$ cat src/rtl/sms_trigger_binary_bank_pkg.sv
// Shared definitions for the SDTRL trigger binary bank: default geometry and
// the per-stage next-state source priority.
package sms_trigger_binary_bank_pkg;

   localparam int unsigned DEF_WIDTH = 4;

   // Next-state sources in descending priority order.
   typedef enum logic [2:0] {
      SRC_DC_R  = 3'd0,
      SRC_DC_L  = 3'd1,
      SRC_GATED = 3'd2,
      SRC_TOG   = 3'd3,
      SRC_BASE  = 3'd4
   } src_e;

   function automatic src_e stage_src(input logic dc_r, input logic dc_l,
                                      input logic gated, input logic tog);
      src_e src;
      if (dc_r)       src = SRC_DC_R;
      else if (dc_l)  src = SRC_DC_L;
      else if (gated) src = SRC_GATED;
      else if (tog)   src = SRC_TOG;
      else            src = SRC_BASE;
      return src;
   endfunction

endpackage

$ cat src/rtl/sms_trigger_binary_bank_stage.sv
// One trigger binary: rising-edge detect on the three AC inputs, gating against
// the current state, and the DC-reset / AC / base-bit priority mux.
module sms_trigger_stage
   import sms_trigger_binary_bank_pkg::*;
#(
   parameter logic RESET_BIT = 1'b1
) (
   input  logic clk,
   input  logic rst_n,
   input  logic ac_set_l,
   input  logic gate_l,
   input  logic ac_set_r,
   input  logic gate_r,
   input  logic ac_comp,
   input  logic gate_comp,
   input  logic dc_reset_l,
   input  logic dc_reset_r,
   input  logic base_bit,
   output logic q
);

   logic q_q, q_d;
   logic set_l_prev_q, set_r_prev_q, comp_prev_q;
   logic clr_ev, set_ev, tog_ev;

   assign clr_ev = ac_set_l & ~set_l_prev_q & gate_l & q_q;
   assign set_ev = ac_set_r & ~set_r_prev_q & gate_r & ~q_q;
   assign tog_ev = ac_comp  & ~comp_prev_q  & gate_comp;

   always_comb begin
      q_d = base_bit;
      // clr and set are mutually exclusive by q_q, so set_ev alone is the target.
      unique case (stage_src(dc_reset_r, dc_reset_l, clr_ev | set_ev, tog_ev))
         SRC_DC_R:  q_d = 1'b0;
         SRC_DC_L:  q_d = 1'b1;
         SRC_GATED: q_d = set_ev;
         SRC_TOG:   q_d = ~q_q;
         default:   q_d = base_bit;
      endcase
   end

   // History loads high on reset so inputs held high across release are not edges.
   always_ff @(posedge clk) begin
      if (!rst_n) begin
         q_q          <= RESET_BIT;
         set_l_prev_q <= 1'b1;
         set_r_prev_q <= 1'b1;
         comp_prev_q  <= 1'b1;
      end else begin
         q_q          <= q_d;
         set_l_prev_q <= ac_set_l;
         set_r_prev_q <= ac_set_r;
         comp_prev_q  <= ac_comp;
      end
   end

   assign q = q_q;

endmodule

$ cat src/rtl/sms_trigger_binary_bank.sv
// N-stage bank of trigger binaries; optionally chained as a binary counter
// advanced by rising edges of count_in, with a one-cycle wrap carry.
module sms_trigger_binary_bank
   import sms_trigger_binary_bank_pkg::*;
#(
   parameter int unsigned          WIDTH     = DEF_WIDTH,
   parameter int unsigned          CHAIN     = 1,
   parameter logic [WIDTH-1:0]     RESET_VAL = {WIDTH{1'b1}}
) (
   input  logic             clk,
   input  logic             rst_n,
   input  logic [WIDTH-1:0] ac_set_l,
   input  logic [WIDTH-1:0] gate_l,
   input  logic [WIDTH-1:0] ac_set_r,
   input  logic [WIDTH-1:0] gate_r,
   input  logic [WIDTH-1:0] ac_comp,
   input  logic [WIDTH-1:0] gate_comp,
   input  logic [WIDTH-1:0] dc_reset_l,
   input  logic [WIDTH-1:0] dc_reset_r,
   input  logic             count_in,
   output logic [WIDTH-1:0] q,
   output logic [WIDTH-1:0] q_n,
   output logic             carry_out
);

   logic             chain_en;
   logic             count_prev_q;
   logic             carry_q, carry_d;
   logic             cnt_ev;
   logic [WIDTH-1:0] base;

   assign chain_en = (CHAIN != 0);
   assign cnt_ev   = chain_en & count_in & ~count_prev_q;
   assign base     = cnt_ev ? q + WIDTH'(1) : q;
   // Carry is judged on the pre-override state, so DC/AC overrides never mask it.
   assign carry_d  = cnt_ev & (&q);

   always_ff @(posedge clk) begin
      if (!rst_n) begin
         count_prev_q <= 1'b1;
         carry_q      <= 1'b0;
      end else begin
         count_prev_q <= count_in;
         carry_q      <= carry_d;
      end
   end

   generate
      for (genvar gi = 0; gi < WIDTH; gi++) begin : g_stage
         sms_trigger_stage #(
            .RESET_BIT (RESET_VAL[gi])
         ) u_stage (
            .clk        (clk),
            .rst_n      (rst_n),
            .ac_set_l   (ac_set_l[gi]),
            .gate_l     (gate_l[gi]),
            .ac_set_r   (ac_set_r[gi]),
            .gate_r     (gate_r[gi]),
            .ac_comp    (ac_comp[gi]),
            .gate_comp  (gate_comp[gi]),
            .dc_reset_l (dc_reset_l[gi]),
            .dc_reset_r (dc_reset_r[gi]),
            .base_bit   (base[gi]),
            .q          (q[gi])
         );
      end
   endgenerate

   assign q_n       = ~q;
   assign carry_out = carry_q;

endmodule
$ cat config.mk
export PLATFORM = ihp-sg13g2
export DESIGN_NAME = sms_trigger_binary_bank
export DESIGN_NICKNAME = d
export VERILOG_FILES = /design/src/rtl/sms_trigger_binary_bank_pkg.sv /design/src/rtl/sms_trigger_binary_bank_stage.sv /design/src/rtl/sms_trigger_binary_bank.sv
export SDC_FILE = /design/constraint.sdc
export NUM_CORES = 1
export LEC_CHECK = 0
export ABC_CLOCK_PERIOD_IN_PS = 1300
export BUFFER_PORTS_ARGS = -buffer_cell sg13g2_buf_4
export CAP_MARGIN = 20
export CELL_PAD_IN_SITES_DETAIL_PLACEMENT = 0
export CELL_PAD_IN_SITES_GLOBAL_PLACEMENT = 2
export CORE_MARGIN = 20
export CORE_UTILIZATION = 30
export CTS_BUF_LIST = sg13g2_buf_8
export CTS_CLUSTER_SIZE = 7
export DETAILED_ROUTE_END_ITERATION = 6
export GPL_TIMING_DRIVEN = 0
export PLACE_DENSITY_LB_ADDON = 0.1
export SKIP_CTS_REPAIR_TIMING = 1
export SLEW_MARGIN = 30
export SYNTH_ARGS = -nofsm -noshare
export SYNTH_HDL_FRONTEND = slang
export SYNTH_SLANG_ARGS = --single-unit
$ cat constraint.sdc
create_clock -name clk -period 1.3 [get_ports clk]
set_input_delay 0.26 -clock clk [delete_from_list [all_inputs] [get_ports clk]]
set_output_delay 0.26 -clock clk [all_outputs]
set_load 0.005 [all_outputs]
==> results.yml <==
worst_setup_path:
  worstPathArrival_ps: 950
  critical_path_class: "flip-flop to flip-flop"
  critPathRequiredTime_ps: 1310
  crit_path_start: "g_stage[0].u_stage.q"
  critPathCaptureType: "flip-flop"
  r2r-start: "g_stage[0].u_stage.q"
  cp_max_fo: 5
  critPathLaunchType: "flip-flop"
sta:
  min_period_ps: 937.0
  relSlewSlack_pct: 91.51
  slew_violations: 0
  finalCritPeriodShare_pct: 72.08
  fmax_ghz: 1.067
  rsz0062_at_grt: "false"
  setup_tns_ps: 0
  drv_fanout: 0
  final-setup-viol-count: 0
  final_hold_viol_count: 0
  max_slew.worst_pin.slew_ps: 212.8
  clock_skew_ps: 0.9100
global_routing:
  grtUsageTotal_pct: 4.176
  grt_pass1_wl_um: 5378
  grt_pass1_vias: 823
  antenna_found_initial: 0
  grt_overflow: 0
  grt_max_degree: 9
run_status:
  status: "finished, final reports clean"
floorplanning:
  dieHeight_um: 111.9
  die_area_sq_mm: 0.01252
  taps: 0
  ios: 44
  die_x_um: 111.9
  num_rows: 18
  start_util_pct: 31.88
  core_area_sq_mm: 0.004866
cells_and_area:
  finalInstanceArea_sq_mm: 0.002428
  final_common_cell: "buf_4"
  mostFrequentLayoutCells: "buf_4, dfrbpq_1, tiehi, nand2b_1, buf_1"
  layout-drive-gt1-share_pct: 29.38
  num_antenna_cells: 0
  syn_to_final_growth_pct: 56.49
  layout.nets: 195
cts:
  cts_buffers: 5
  insertion_delay_ps: 140
  clk_pin_slew_worst_paths_ps: 30
  htree_levels: 2
  cts_max_path_buffers: 2
  clock-sinks: 18
  cts_tree: "done"
  root_buffer: "buf_8"
synth:
  yosys.area.top_type: "dfrbpq_1"
  postSynthCellCount: 92
  yosysSeqAreaShare_pct: 56.84
  synth_area_leaders: "dfrbpq_1, nand2b_1, nand3b_1"
  ys_seq_elements: 18
  synth.top_cell.area_share_pct: 56.84
  synth_cell_type_count: 19
  yosys_warnings: 1
  syn_avg_cell_area_sq_um: 16.86
  mappedNetlistArea_sq_mm: 0.001551
pwr:
  intPower_mw: 1.126
  power_frac_clock_pct: 32.8
  netSwitchingFraction_pct: 15.63
  p_per_area_mw_per_mm2: 549.9
  p_leak_nw: 168.5
  switchingPower_uw: 208.7
  power_mw: 1.335
  p_seq_share_pct: 56.3
  p_comb_share_pct: 10.8
  ir_worst_vdd_mv: 3.060
flow_run:
  drv_cap: 0
placement:
  postPlaceCellArea_sq_mm: 0.002299
  hpwl_um: 2904
  io_buffers: 42
  gp_congestion: 0.5131
routing:
  vias: 712
  antenna_left: 0
  drcViolationCount: 0
  routed_via_density: 4.450
  wl_per_cell_um: 21.48
  first_pass_iters: 3
  drt_iter0_drc: 34
  drt_wl_total_um: 3436
worst_hold_path:
  hold_path.class: "input port to flip-flop"
  hp-start: "ac_set_r[3]"
==> stage by stage <==
| stage | utilization (%) | hold WS, ps | worst slack [ps] | cells |
|---|---|---|---|---|
| 6_report | 49.89 | 279.7 | 363.0 | 160 |
| 5_1_grt | 49.89 | 272.9 | 251.7 | 160 |
| 4_1_cts | 49.89 | 273.4 | 344.5 | 160 |
| 3_5_place_dp | 47.24 | 327.4 | 222.3 | 153 |
| 3_3_place_gp | 46.94 | 315.5 | 261.5 | 151 |
| 2_1_floorplan | - | 280.8 | 469.9 | 109 |
==> logic make-up (layout without fill, tap and decap cells) <==
| logic type | count (synthesis) | count (layout) | share of synthesized area, % |
|---|---|---|---|
| other | 1 | 18 | 0.4678 |
| and+or+nand+nor | 46 | 46 | 27.60 |
| AOI/OAI and AO/OA | 15 | 15 | 10.06 |
| buffers and inverters | 12 | 63 | 5.029 |
| DFF | 18 | 18 | 56.84 |
==> path summary, 6_finish.rpt <==
kind	cells past startpoint	to	slack (ps)
max	4	g_stage[3].u_stage.q	360
min	2	g_stage[3].u_stage.set_r_prev_q	280
max reg2reg	4	g_stage[3].u_stage.q	360
min reg2reg	2	carry_out	330
==> cells in the mapped netlist <==
| cell | n |
|---|---|
| a21o_1 | 2 |
| nand2_1 | 4 |
| nor2_1 | 5 |
| a221oi_1 | 2 |
| and2_1 | 2 |
| a22oi_1 | 1 |
| or2_1 | 2 |
| dfrbpq_1 | 18 |
| o21ai_1 | 6 |
| a21oi_1 | 4 |
| nand2b_1 | 15 |
| or4_1 | 1 |
| tiehi | 1 |
| nand3_1 | 2 |
| nor2b_1 | 6 |
| buf_1 | 7 |
| inv_1 | 5 |
| nor3_1 | 3 |
| nand3b_1 | 6 |
==> sequential cells by signal, indices dropped and copies added (netlist names) <==
| name | cells |
|---|---|
| g_stage.u_stage.comp_prev_q | 4 |
| g_stage.u_stage.q | 4 |
| g_stage.u_stage.set_l_prev_q | 4 |
| g_stage.u_stage.set_r_prev_q | 4 |
| carry_out | 1 |
| count_prev_q | 1 |
==> cell type report <==
class	instances	area (sq um)
flip-flops and latches	18	881.8
clock inverters	2	10.89
inverters	5	27.22
fillers	293	2439
tie cells	18	130.6
plain buffers	7	50.80
repair buffers	44	624.2
multi-input cells	61	584.2
clock buffers	5	117.9
==> routing by layer <==
| layer | routed length [um] | GRT usage [%] | part of all wire (%) |
|---|---|---|---|
| Metal5 | 0 | 0 | 0 |
| Metal4 | 7 | 0 | 0.20 |
| Metal3 | 1501 | 6.750 | 44 |
| Metal2 | 1927 | 10.44 | 56 |
==> power by group through the flow <==
stage	sequential [mW]	combinational [mW]	clock, mW
after floorplan	0.754	0.0564	0
after global placement	0.757	0.143	0
after detailed placement	0.758	0.146	0
after CTS	0.753	0.147	0.451
after global routing	0.755	0.159	0.475
final	0.752	0.145	0.439
==> critical path: stages (launching register included) <==
cell and delay, ps:
dfrbpq_1 220, nand3b_1 230, nor3_1 170, or4_1 120
nand3_1 60
Note: power is estimated with default switching activity, not from simulation.
